==> src/rtl/mem_bus_interface.sv <==
// -----------------------------------------------------------------------------
// mem_bus_interface
//
// Memory-side responder for the controller's memory requests. One request is
// latched in IDLE and played out on an 8-bit multiplexed external bus:
// address low byte, optional address high byte, then a data phase that waits
// on i_ext_ready with a bounded timeout. Completion is a one-cycle
// o_mem_ready pulse, and a timeout is a one-cycle o_mem_error pulse.
//
// The last high address byte is cached. Accesses that stay in the same page
// skip the high-byte phase.
//
// Ports
//   i_clk            system clock, rising edge
//   i_reset          synchronous active-high reset
//   i_mem_write_req  write request (held by CPU until ready/error)
//   i_mem_read_req   read request  (held by CPU until ready/error)
//   i_addr           byte address, 2*DATA_WIDTH bits
//   i_wdata          write data
//   o_rdata          read data, held until the next capture
//   o_mem_ready      one-cycle pulse: access completed
//   o_mem_error      one-cycle pulse: access aborted by timeout
//   o_busy           high while an access is in flight (state != IDLE)
//   o_ext_data_out   bus drive value
//   o_ext_data_oe    1 = o_ext_data_out drives the bus
//   i_ext_data_in    bus sample value
//   o_ext_ale        address latch enable (address phases only)
//   o_ext_addr_hi    0 = low address byte, 1 = high address byte
//   o_ext_we         write strobe (data phase only)
//   o_ext_re         read strobe  (data phase only)
//   i_ext_ready      memory ready, sampled in the data phase
// -----------------------------------------------------------------------------
module mem_bus_interface #(
    parameter int unsigned DATA_WIDTH     = 8,
    parameter int unsigned TIMEOUT_CYCLES = 15,
    parameter int unsigned TIMEOUT_WIDTH  = 4
) (
    input  logic                      i_clk,
    input  logic                      i_reset,
    input  logic                      i_mem_write_req,
    input  logic                      i_mem_read_req,
    input  logic [2*DATA_WIDTH-1:0]   i_addr,
    input  logic [DATA_WIDTH-1:0]     i_wdata,
    output logic [DATA_WIDTH-1:0]     o_rdata,
    output logic                      o_mem_ready,
    output logic                      o_mem_error,
    output logic                      o_busy,
    output logic [DATA_WIDTH-1:0]     o_ext_data_out,
    output logic                      o_ext_data_oe,
    input  logic [DATA_WIDTH-1:0]     i_ext_data_in,
    output logic                      o_ext_ale,
    output logic                      o_ext_addr_hi,
    output logic                      o_ext_we,
    output logic                      o_ext_re,
    input  logic                      i_ext_ready
);

    typedef enum logic [2:0] {
        StIdle,
        StAddrLo,
        StAddrHi,
        StXfer,
        StDone,
        StErr
    } state_e;

    // Last data-phase cycle index; reaching it without i_ext_ready aborts.
    localparam logic [TIMEOUT_WIDTH-1:0] TimeoutLast = TIMEOUT_WIDTH'(TIMEOUT_CYCLES - 1);

    state_e                    r_state;
    state_e                    w_state_next;

    logic [2*DATA_WIDTH-1:0]   r_addr;
    logic [DATA_WIDTH-1:0]     r_wdata;
    logic                      r_is_write;
    logic [DATA_WIDTH-1:0]     r_hi_cache;
    logic                      r_hi_valid;
    logic [TIMEOUT_WIDTH-1:0]  r_timeout;
    logic [DATA_WIDTH-1:0]     r_rdata;

    logic                      w_req;
    logic                      w_page_hit;
    logic                      w_timeout_hit;

    assign w_req         = i_mem_write_req | i_mem_read_req;
    assign w_page_hit    = r_hi_valid && (r_hi_cache == r_addr[2*DATA_WIDTH-1:DATA_WIDTH]);
    assign w_timeout_hit = (r_timeout == TimeoutLast);

    // -------------------------------------------------------------------------
    // Next-state logic
    // -------------------------------------------------------------------------
    always_comb begin
        w_state_next = r_state;
        unique case (r_state)
            StIdle: begin
                if (w_req) begin
                    w_state_next = StAddrLo;
                end
            end
            StAddrLo: begin
                w_state_next = w_page_hit ? StXfer : StAddrHi;
            end
            StAddrHi: begin
                w_state_next = StXfer;
            end
            StXfer: begin
                if (i_ext_ready) begin
                    w_state_next = StDone;
                end else if (w_timeout_hit) begin
                    w_state_next = StErr;
                end
            end
            StDone:  w_state_next = StIdle;
            StErr:   w_state_next = StIdle;
            default: w_state_next = StIdle;
        endcase
    end

    // -------------------------------------------------------------------------
    // State and datapath registers
    // -------------------------------------------------------------------------
    always_ff @(posedge i_clk) begin
        if (i_reset) begin
            r_state    <= StIdle;
            r_addr     <= '0;
            r_wdata    <= '0;
            r_is_write <= 1'b0;
            r_hi_cache <= '0;
            r_hi_valid <= 1'b0;
            r_timeout  <= '0;
            r_rdata    <= '0;
        end else begin
            r_state <= w_state_next;

            // The counter only runs in the data phase, so it is zero on entry.
            if (r_state != StXfer) begin
                r_timeout <= '0;
            end

            unique case (r_state)
                StIdle: begin
                    if (w_req) begin
                        r_addr     <= i_addr;
                        r_wdata    <= i_wdata;
                        // Write wins when both requests are present.
                        r_is_write <= i_mem_write_req;
                    end
                end
                StAddrHi: begin
                    r_hi_cache <= r_addr[2*DATA_WIDTH-1:DATA_WIDTH];
                    r_hi_valid <= 1'b1;
                end
                StXfer: begin
                    if (i_ext_ready) begin
                        if (!r_is_write) begin
                            r_rdata <= i_ext_data_in;
                        end
                    end else if (w_timeout_hit) begin
                        // Aborted: the memory may not have latched the page.
                        r_hi_valid <= 1'b0;
                        if (!r_is_write) begin
                            r_rdata <= '1;
                        end
                    end else begin
                        r_timeout <= r_timeout + TIMEOUT_WIDTH'(1);
                    end
                end
                default: begin
                end
            endcase
        end
    end

    // -------------------------------------------------------------------------
    // Outputs: decoded from the state register and latched access fields only
    // -------------------------------------------------------------------------
    always_comb begin
        o_ext_data_out = '0;
        o_ext_data_oe  = 1'b0;
        o_ext_ale      = 1'b0;
        o_ext_addr_hi  = 1'b0;
        o_ext_we       = 1'b0;
        o_ext_re       = 1'b0;
        o_mem_ready    = 1'b0;
        o_mem_error    = 1'b0;
        unique case (r_state)
            StAddrLo: begin
                o_ext_ale      = 1'b1;
                o_ext_data_oe  = 1'b1;
                o_ext_data_out = r_addr[DATA_WIDTH-1:0];
            end
            StAddrHi: begin
                o_ext_ale      = 1'b1;
                o_ext_addr_hi  = 1'b1;
                o_ext_data_oe  = 1'b1;
                o_ext_data_out = r_addr[2*DATA_WIDTH-1:DATA_WIDTH];
            end
            StXfer: begin
                o_ext_we      = r_is_write;
                o_ext_re      = !r_is_write;
                o_ext_data_oe = r_is_write;
                if (r_is_write) begin
                    o_ext_data_out = r_wdata;
                end
            end
            StDone:  o_mem_ready = 1'b1;
            StErr:   o_mem_error = 1'b1;
            default: begin
            end
        endcase
    end

    assign o_busy  = (r_state != StIdle);
    assign o_rdata = r_rdata;

endmodule

==> config.mk <==
export PLATFORM = ihp-sg13g2
export DESIGN_NAME = mem_bus_interface
export DESIGN_NICKNAME = d
export VERILOG_FILES = /design/src/rtl/mem_bus_interface.sv
export SDC_FILE = /design/constraint.sdc
export NUM_CORES = 1
export LEC_CHECK = 0
export ABC_AREA = 0
export ABC_CLOCK_PERIOD_IN_PS = 1850
export BUFFER_PORTS_ARGS = -buffer_cell sg13g2_buf_2
export CAP_MARGIN = 30
export CORE_UTILIZATION = 40
export CTS_BUF_LIST = sg13g2_buf_2 sg13g2_buf_4 sg13g2_buf_8
export DETAILED_ROUTE_END_ITERATION = 8
export SLEW_MARGIN = 10
export SYNTH_ARGS = -nofsm -noshare
export SYNTH_HDL_FRONTEND = slang
export SYNTH_SLANG_ARGS = --single-unit
==> constraint.sdc <==
create_clock -name i_clk -period 1.85 [get_ports i_clk]
set_input_delay 0.37 -clock i_clk [delete_from_list [all_inputs] [get_ports i_clk]]
set_output_delay 0.37 -clock i_clk [all_outputs]
set_load 0.05 [all_outputs]
Word-level counts from Yosys, hierarchy flattened
Cells that the tools add are included.
Widths: inputs -> output; s select.

storage, ports and cells
  bits in registers = 49
  bits of input ports = 37
  output and inout bits = 24

operators by class
  add/subtract/negate cells = 1
  equal/unequal tests = 12
  muxes and demuxes = 25
  bitwise logic cells = 2
  reductions and logical operators = 11

operator list
  operator             count
  $mux 8               5
  $pmux 8 s3           1
  $mux 4               4
  $pmux 3 s4           1
  $mux 1               9
  $mux 3               3
  $eq 8x8->1           1
  $eq 3x2->1 const B   2
  $eq 3x3->1 const B   2
  $ne 2x2->1 const B   3
  $reduce_and 3->1     2
  $add 4x1->4 const B  1
  $eq 4x4->1 const B   1
  $pmux 1 s2           2
  $reduce_and 2->1     2
  $reduce_bool 2->1    2
  $eq 3x1->1 const B   1
  $logic_not 3->1      1
  $ne 3x2->1 const B   1
  $ne 3x3->1 const B   1
  $reduce_bool 3->1    1
  $reduce_or 2->1      1
  $logic_and 1x1->1    1
  $logic_not 1->1      1
  other kinds (2)      2

Logic depth before layout (Yosys ltp)
Gate-level depths: netlist of run 1.

  depth after elaboration = 5
  gate-level depth with buffers = 6
  gate-level depth less buffers = 5

Worst setup path after synthesis of run 1
Ideal clock, no wire load.

  kind = flip-flop to output port
  start = register r_state[1]
  end = output o_ext_data_out[0]
  arrival = 1.011 ns
  data required time = 1.480 ns
  path slack = 0.469 ns
  cell stages (with the launch flop) = 6
  cells stage by stage = dfrbpq_1 -> nand3b_1 -> buf_1 -> nor2_2 -> nand2_1 -> nand3_1

between the ends
  cells in the longest elaborated chain, start to end = 2
  elaborated cells between the ends (all ways) = 4
  those cells by class = 3 x eq/ne; 1 x mux

RTL lines
  what                                      line  RTL
  start, declared                           70    state_e r_state;
  start signal, assigned                    124   r_state <= StIdle;
  start signal, assigned                    133   r_state <= w_state_next;
  $eq 3x2->1 or $eq 3x1->1 (tied branches)  186   unique case (r_state)
  $pmux 8 s3 (*)                            186
  end, declared                             48    output logic [DATA_WIDTH-1:0] o_ext_data_out,

Every way passes the cells marked *; elsewhere a longest branch is shown, timed or not.

Final worst setup path of run 1
  start = register r_state[1]
  end = output o_ext_data_out[3]

Same word-level chain as after synthesis.

==> reports/summary.txt, run 1 <==
IO Pins: 61
Iteration-0 DRC Markers: 104
H-tree Lvls: 3
vias in the first global route: 2237
number of synthesized register bits: 49
clk sink count: 49
pwr dens: 414 mW/mm2
simple-gate share of the synthesized area: 27.0%
Pleak: 346 nW
Final Setup Violations: 0
Nets: 432
Initial Utilization: 41.7%
die area: 0.0199 mm2
DRC: 0
via/cell ratio: 5.03
prevailing post-synth register cell: dfrbpq_1
filler cell count: 641
total of max-cap violations: 0
core area: 0.0108 mm2
Worst EP required: 1.48 ns
period utilization: 90.8%
Fin. Hold Viols: 0
final setup margin: 0.169 ns
max-slew violation count: 0
GP Congestion: 0.507
Layout Skew: 0.00417 ns
maximum VDD drop: 7.47 mV
crit path max fanout: 8
Post-DRT Antenna Nets: 0
relative slew slack: 87.1%
worst path arrival time: 1.31 ns
actual slew at the worst max-slew pin: 0.323 ns
Die Ht: 141 um
synthesized area: 0.00449 mm2
Area Overhead vs Synth: 24.2%
# hold bufs at CTS: 0
Crit. End Element: output port
pre-CTS WS: 0.345 ns
TritonRoute pass-1 iters: 4
max-fanout violation count: 0
CP max stage delay: 0.26 ns
global-route wire length before repair: 14000 um
tap cells: 0
CTS clk-pin slew, worst paths: 0.05 ns
crit path kind: register to output port
GRT Total Usage: 6.34%
CP max stage cell: dfrbpq_1
largest net degree at the start of global routing: 9
xor and xnor area share after synthesis: 3.55%
CTS buffer count: 9
num rows: 27
die width: 141 um
commonest non-fill, non-tap cell in the layout: nand2_1
mux cell area share after synthesis: 0.404%
Syn Area/Cell: 16.8 um2
sequential share of the synthesized area: 53.4%
Max Freq: 595 MHz
CTS tree: built
Final Critical Period: 1.68 ns
Hold Path Class: register to register
antenna violations before repair: 0
total routed wirelength: 8740 um
post-DP HPWL: 7120 um
Yosys warnings: 1
IO buf count: 60
CP Cell Sequence: nand3b_1, nor2_2, buf_1, nand2_1, nand3_1, buf_2
main combinational cell family by area after synthesis: simple AND/OR/NAND/NOR gates
commonest cells after routing, fill and taps aside: 64 x nand2_1, 60 x buf_2, 49 x dfrbpq_1, 49 x tiehi, 23 x a21oi_1
Max Buffers Root-to-Sink: 2
Remaining Overflow, GRT: 0
Core Util, Final: 51.8%
layout cell share with drive strength beyond 1: 29.0%
Avg WL per Cell: 21.8 um
library cells used by synthesis: 30
diode count: 0
Worst setup SP type: register
compound-cell area share of the yosys netlist: 12.1%
area of the multi-input gates: 0.00194 mm2
outcome: finished clean
Vias: 2010
synthesized instance count: 268
Worst-Skew Late Latency: 0.24 ns
CTS root buffer: buf_4
register area: 0.00240 mm2
## critical path, delay by kind of cell (launching register included)
| family | cells | cell delay (ns) |
|---|---|---|
| flops | 1 | 0.26 |
| buf+inv | 2 | 0.36 |
| simple gates | 4 | 0.45 |
## layer usage
layer   wire length, um  part of all wire [%]  track usage [%]  vias to the layer above
Metal3             4040                    46             10.4                       10
Metal4               47                  0.54                0                        0
Metal5                0                     0                0                        -
Metal1                -                     -                -                     1126
Metal2             4650                    53             15.5                      874
## cells in the mapped netlist, drive strengths merged, types with 3 or more instances
cell,number,area (um2)
nand2b,5,50.8
buf,12,120
inv,5,29.0
nor4,3,32.7
a21oi,43,499
xor2,7,102
nor3,9,88.9
nand3,8,72.6
nor2b,6,58.1
dfrbpq,49,2400
nor2,19,145
nand2,85,693
xnor2,4,58.1
## flip-flops by register name (all words and copies together), names as in the netlist
signal	cells
r_addr	16
o_rdata	8
r_hi_cache	8
r_wdata	8
r_timeout	4
r_state	3
r_hi_valid	1
r_is_write	1
## cell families after synthesis
| family | after synthesis |
|---|---|
| mux | 1 |
| compound gates | 47 |
| simple gates | 142 |
| xor+xnor | 11 |
| flops | 49 |
| other cells | 1 |
| buf+inv | 17 |
## final timing paths
path / from / to / slack (ns) / cells past startpoint
worst max-delay path: r_state[1] / o_ext_data_out[3] / 0.17 / 6
worst min-delay path: o_rdata[4] / o_rdata[4] / 0.29 / 2
worst max register to register: r_state[0] / r_wdata[2] / 0.55 / 5
worst min register to register: o_rdata[4] / o_rdata[4] / 0.29 / 2
## metrics by stage
| step | total power, mW | hold slack, ns | setup TNS [ns] | area (um2) | cells |
|---|---|---|---|---|---|
| global placement | 1.89 | 0.273 | 0 | 5400 | 382 |
| CTS | 2.33 | 0.285 | 0 | 5560 | 398 |
| finish | 2.31 | 0.289 | 0 | 5580 | 400 |
| global route | 2.41 | 0.270 | -0.00565 | 5580 | 400 |
| detailed placement | 1.90 | 0.279 | 0 | 5400 | 382 |
| floorplan | 1.80 | 0.278 | 0 | 4840 | 316 |
## repair_timing
item | in CTS | in global routing
setup buffers | 0 | 2
gates resized for setup | 0 | 0
endpoints found under the setup margin | 0 | 7
## power by group
part           internal, mW  total, mW  switching (mW)
Sequential             1.51       1.55          0.0341
Combinational         0.113      0.328           0.215
Clock                 0.191      0.434           0.243
Total                  1.82       2.31           0.492
## cell type report
| class | count | area share, % |
|---|---|---|
| sequential | 49 | 43.0 |
| timing repair buffer | 80 | 12.4 |
| tie | 49 | 6.37 |
| inverter | 5 | 0.520 |
| clock inverter | 7 | 0.683 |
| clock buffer | 9 | 2.34 |
| multi-input combinational | 201 | 34.7 |
No activity file was read; power rests on OpenSTA's default activity.
==> run 2, diff against run 1 <==
--- a/config.mk
+++ b/config.mk
@@ -12,7 +12,7 @@
 export CORE_UTILIZATION = 40
 export CTS_BUF_LIST = sg13g2_buf_2 sg13g2_buf_4 sg13g2_buf_8
 export DETAILED_ROUTE_END_ITERATION = 8
-export SLEW_MARGIN = 10
+export SETUP_SLACK_MARGIN = 0.4
 export SYNTH_ARGS = -nofsm -noshare
 export SYNTH_HDL_FRONTEND = slang
 export SYNTH_SLANG_ARGS = --single-unit
==> reports/summary.txt, run 2 (synthesis results as in run 1) <==
outcome: finished clean
register area: 0.00241 mm2
Crit. End Element: output port
max-fanout violation count: 0
total routed wirelength: 9040 um
Avg WL per Cell: 21.6 um
die width: 141 um
DRC: 0
clk sink count: 49
GP Congestion: 0.507
Internal: 1.87 mW
period utilization: 78.1%
core area: 0.0108 mm2
pwr dens: 398 mW/mm2
flop-to-flop setup slack: 0.53 ns
CP max stage cell: dfrbpq_2
Max Freq: 692 MHz
max-slew violation count: 0
Clock power frac: 18.2%
Final Setup Violations: 0
diode count: 0
CTS clk-pin slew, worst paths: 0.05 ns
Worst-Skew Late Latency: 0.23 ns
vias in the first global route: 2287
Logic pwr share: 16.5%
Hold Crit Depth: 2
Max Buffers Root-to-Sink: 2
Fin. Hold Viols: 0
max FFs per register: 16
Nets: 451
Hold Crit Endpoint: o_rdata[4]
crit path max fanout: 8
via/cell ratio: 4.99
maximum VDD drop: 7.46 mV
IO Pins: 61
crit path kind: register to output port
Die Ht: 141 um
CP max stage delay: 0.22 ns
Worst setup SP type: register
Iteration-0 DRC Markers: 113
antenna violations before repair: 0
reg-to-reg endpoint: o_rdata[0]
Vias: 2091
CTS root buffer: buf_4
Hold Path Class: register to register
tap cells: 0
worst path arrival time: 1.07 ns
global-route wire length before repair: 14400 um
CTS buffer count: 9
RSZ-0062 raised after global routing: true
IO buf count: 60
filler cell count: 618
CTS tree: built
relative slew slack: 86.9%
post-DP HPWL: 7120 um
H-tree Lvls: 3
Sequential Power Share: 65.2%
# hold bufs at CTS: 0
Pleak: 331 nW
Initial Utilization: 41.7%
commonest non-fill, non-tap cell in the layout: nand2_1
Top reg by flops: r_addr
area of the multi-input gates: 0.00197 mm2
Area Overhead vs Synth: 32.8%
Final Critical Period: 1.44 ns
Core Util, Final: 55.4%
actual slew at the worst max-slew pin: 0.329 ns
Setup TNS: 0 ns
die area: 0.0199 mm2
total of max-cap violations: 0
Layout Skew: 0.00457 ns
TritonRoute pass-1 iters: 6
Post-DRT Antenna Nets: 0
final setup margin: 0.405 ns
pre-CTS WS: 0.345 ns
Worst EP required: 1.48 ns
num rows: 27
GRT Total Usage: 6.52%
hold wc startpoint: o_rdata[4]
layout cell share with drive strength beyond 1: 32.9%
Psw: 0.508 mW
CP Cell Sequence: nor2_1, nand2_2, inv_2, buf_4, nand2_1, nand3_1, buf_8
Sw Share: 21.4%
RR Startpoint: r_state[0]
R2R cell count: 8
Remaining Overflow, GRT: 0
largest net degree at the start of global routing: 9
commonest cells after routing, fill and taps aside: 58 x nand2_1, 55 x buf_2, 49 x tiehi, 46 x dfrbpq_1, 29 x buf_1
==> run 2: cell count changes in the layout (fill, tap and decap cells not counted), sizes merged <==
cell / previous run / this run
buf: 89 / 108
==> run 2: layout make-up <==
type,count,share of cell area (%)
clock buffers,9,2.19
clock inverters,7,0.639
multi-input cells,201,33.0
inverters,5,0.487
tie cells,49,5.96
flip-flops and latches,49,40.3
repair buffers,99,17.4
==> run 2: repair_timing <==
item / CTS / global route
setup buffers: 10 / 11
setup endpoints to repair: 12 / 30
gates resized for setup: 26 / 20
pin swaps: 3 / 6
==> run 2: critical path: cells and delay by family, from the launching register on <==
family	cells	cell delay (ns)
AND/OR/NAND/NOR	4	0.33
buffers and inverters	3	0.29
flip-flops	1	0.22
==> run 2: worst max path at each step <==
stage | start | to | slack (ns) | cells after the start
floorplan | r_state[1] | o_ext_data_out[0] | 0.47 | 5
global placement | r_state[1] | o_ext_data_out[2] | 0.40 | 6
detailed placement | r_state[1] | o_ext_data_out[1] | 0.35 | 6
CTS | r_state[2] | o_ext_data_out[1] | 0.40 | 6
global route | r_state[0] | o_ext_data_out[7] | 0.31 | 6
finish | r_state[0] | o_ext_data_out[7] | 0.41 | 7
==> run 2: power groups by stage <==
stage	Sequential (mW)	Clock (mW)	Combinational, mW
after floorplan	1.56	0	0.230
after global placement	1.57	0	0.325
after detailed placement	1.57	0	0.329
after CTS	1.55	0.446	0.361
after global routing	1.55	0.492	0.429
final	1.55	0.434	0.393
==> run 2: per-layer routing <==
layer	routed length [um]	part of all wire [%]	up-vias	track usage [%]
Metal5	0	0	-	0
Metal4	74	0.82	0	0
Metal3	4190	46	16	10.7
Metal2	4780	53	910	16.0
Metal1	-	-	1165	-
==> run 2: stage by stage <==
| stage | cells | hold slack [ns] | instance area, um2 | power [mW] |
|---|---|---|---|---|
| after global placement | 382 | 0.273 | 5400 | 1.89 |
| after CTS | 408 | 0.285 | 5770 | 2.36 |
| after floorplan | 316 | 0.278 | 4840 | 1.80 |
| after global routing | 419 | 0.270 | 5970 | 2.48 |
| final | 419 | 0.289 | 5970 | 2.38 |
| after detailed placement | 382 | 0.279 | 5400 | 1.90 |
==> run 3, diff against run 2 <==
--- a/config.mk
+++ b/config.mk
@@ -6,7 +6,7 @@
 export NUM_CORES = 1
 export LEC_CHECK = 0
 export ABC_AREA = 0
-export ABC_CLOCK_PERIOD_IN_PS = 1850
+export ABC_CLOCK_PERIOD_IN_PS = 1400
 export BUFFER_PORTS_ARGS = -buffer_cell sg13g2_buf_2
 export CAP_MARGIN = 30
 export CORE_UTILIZATION = 40
==> constraint.sdc (replaced) <==
create_clock -name i_clk -period 1.4 [get_ports i_clk]
set_input_delay 0.28 -clock i_clk [delete_from_list [all_inputs] [get_ports i_clk]]
set_output_delay 0.28 -clock i_clk [all_outputs]
set_load 0.05 [all_outputs]
==> reports/summary.txt, run 3 (synthesis results as in run 1) <==
total routed wirelength: 9940 um
worst path arrival time: 1.08 ns
CP max stage cell: dfrbpq_2
relative slew slack: 89.7%
layout cell share with drive strength beyond 1: 49.8%
max FFs per register: 16
largest net degree at the start of global routing: 9
Logic pwr share: 22.0%
Sw Share: 21.8%
Worst Setup SP: r_state[0]
R2R cell count: 11
CTS root buffer: buf_4
Tot Pwr: 3.36 mW
TritonRoute pass-1 iters: 4
commonest cells after routing, fill and taps aside: 60 x buf_2, 49 x nand2_2, 49 x tiehi, 46 x dfrbpq_1, 36 x nand2_1
Hold Path Class: input port to register
CTS clk-pin slew, worst paths: 0.05 ns
# hold bufs at CTS: 0
Max Freq: 737 MHz
pwr dens: 489 mW/mm2
Fin. Hold Viols: 0
filler cell count: 520
Initial Utilization: 41.7%
outcome: finished clean
Worst-Skew Late Latency: 0.23 ns
CP max stage delay: 0.22 ns
total of max-cap violations: 0
Psw: 0.731 mW
max-fanout violation count: 0
core area: 0.0108 mm2
CTS buffer count: 9
crit path max fanout: 8
Final Critical Period: 1.36 ns
via/cell ratio: 5.04
Crit. End Element: output port
commonest non-fill, non-tap cell in the layout: buf_2
actual slew at the worst max-slew pin: 0.257 ns
final setup margin: 0.0425 ns
Final Non-Filler Cells: 450
Pleak: 306 nW
Vias: 2267
die area: 0.0199 mm2
pre-CTS WS: 0.176 ns
CP Cell Sequence: nand3b_1, nor2_2, buf_8, nand2_2, nand3_1, buf_8
period utilization: 97.0%
Worst EP required: 1.12 ns
H-tree Lvls: 3
Area Overhead vs Synth: 52.7%
num rows: 27
GP Congestion: 0.498
IO buf count: 60
cell family with most CP delay: simple AND/OR/NAND/NOR gates
post-DP HPWL: 6950 um
Hold Crit Depth: 3
hold wc startpoint: i_addr[8]
Die Ht: 141 um
RSZ-0062 raised after global routing: true
Final Setup Violations: 0
Avg WL per Cell: 22.1 um
GRT Total Usage: 6.66%
diode count: 0
maximum VDD drop: 4.77 mV
Top reg by flops: r_addr
Internal: 2.62 mW
vias in the first global route: 2314
Iteration-0 DRC Markers: 113
Worst setup SP type: register
Post-DRT Antenna Nets: 0
Stages on worst setup path: 6
crit path kind: register to output port
Clock power frac: 16.8%
Max Buffers Root-to-Sink: 2
CTS tree: built
Remaining Overflow, GRT: 0
Sequential Power Share: 61.2%
die width: 141 um
Placed Cells incl. Taps: 385
Most common cell on crit path: buf_8
global-route wire length before repair: 14700 um
clk sink count: 49
RR Startpoint: r_state[2]
tap cells: 0
antenna violations before repair: 0
Nets: 482
Buf/Inv on CP: 2
IO Pins: 61
max-slew violation count: 0
Layout Skew: 0.00463 ns
DRC: 0
## run 3: cell count changes in the layout (fill, tap and decap cells not counted), moves of 5 or more
cell	delta
nor2_1	-13
buf_8	+20
buf_2	+5
a21oi_1	-10
a21oi_2	+10
nand2_1	-22
buf_1	+6
nor3_2	+8
nand2_2	+22
nor2_2	+13
nor3_1	-8
## run 3: path summary, 6_finish.rpt
| kind | to | slack (ns) |
|---|---|---|
| setup / recovery | o_ext_data_out[5] | 0.04 |
| hold / removal | r_addr[8] | 0.21 |
| setup reg to reg | r_state[0] | 0.08 |
| hold reg to reg | o_rdata[5] | 0.29 |
## run 3: metrics by stage
step	instance area (um2)	TNS (ns)	hold WS, ns	utilization, %
after floorplan	4850	0	0.278	-
after global placement	5440	0	0.272	50.5
after detailed placement	5440	0	0.281	50.5
after CTS	6460	0	0.208	59.9
after global routing	6860	-0.338	0.192	63.7
final	6860	0	0.213	63.7
## run 3: area by class of cell
type	instances	area [um2]	share of cell area [%]
clock inverters	7	38.1	0.555
clock buffers	9	131	1.90
repair buffers	130	1660	24.2
flip-flops and latches	49	2410	35.1
tie cells	49	356	5.18
inverters	5	36.3	0.529
multi-input cells	201	2240	32.6
## run 3: worst reg2reg max path, delay by kind of cell, from the launching register on
kind,cells,stage delay (ns)
buf+inv,7,0.50
simple gates,3,0.41
flops,1,0.20
compound gates,1,0.09
## run 3: power groups by stage
| stage | registers, mW | logic (mW) | clock network, mW |
|---|---|---|---|
| 2_1_floorplan | 2.07 | 0.307 | 0 |
| 3_3_place_gp | 2.07 | 0.442 | 0 |
| 6_report | 2.05 | 0.738 | 0.564 |
| 5_1_grt | 2.06 | 0.789 | 0.637 |
| 4_1_cts | 2.05 | 0.666 | 0.583 |
| 3_5_place_dp | 2.07 | 0.445 | 0 |
## run 3: per-layer routing
layer	track usage [%]	vias up	wire [um]
Metal5	0	-	15
Metal4	0	4	320
Metal3	9.95	55	4100
Metal2	17.6	984	5510
Metal1	-	1224	-
## run 3: timing repair
action / in CTS / in global routing
pin swaps: 28 / 28
cloned: 0 / 0
endpoints found under the setup margin: 47 / 65
resized for setup: 93 / 61
setup buffers: 41 / 8
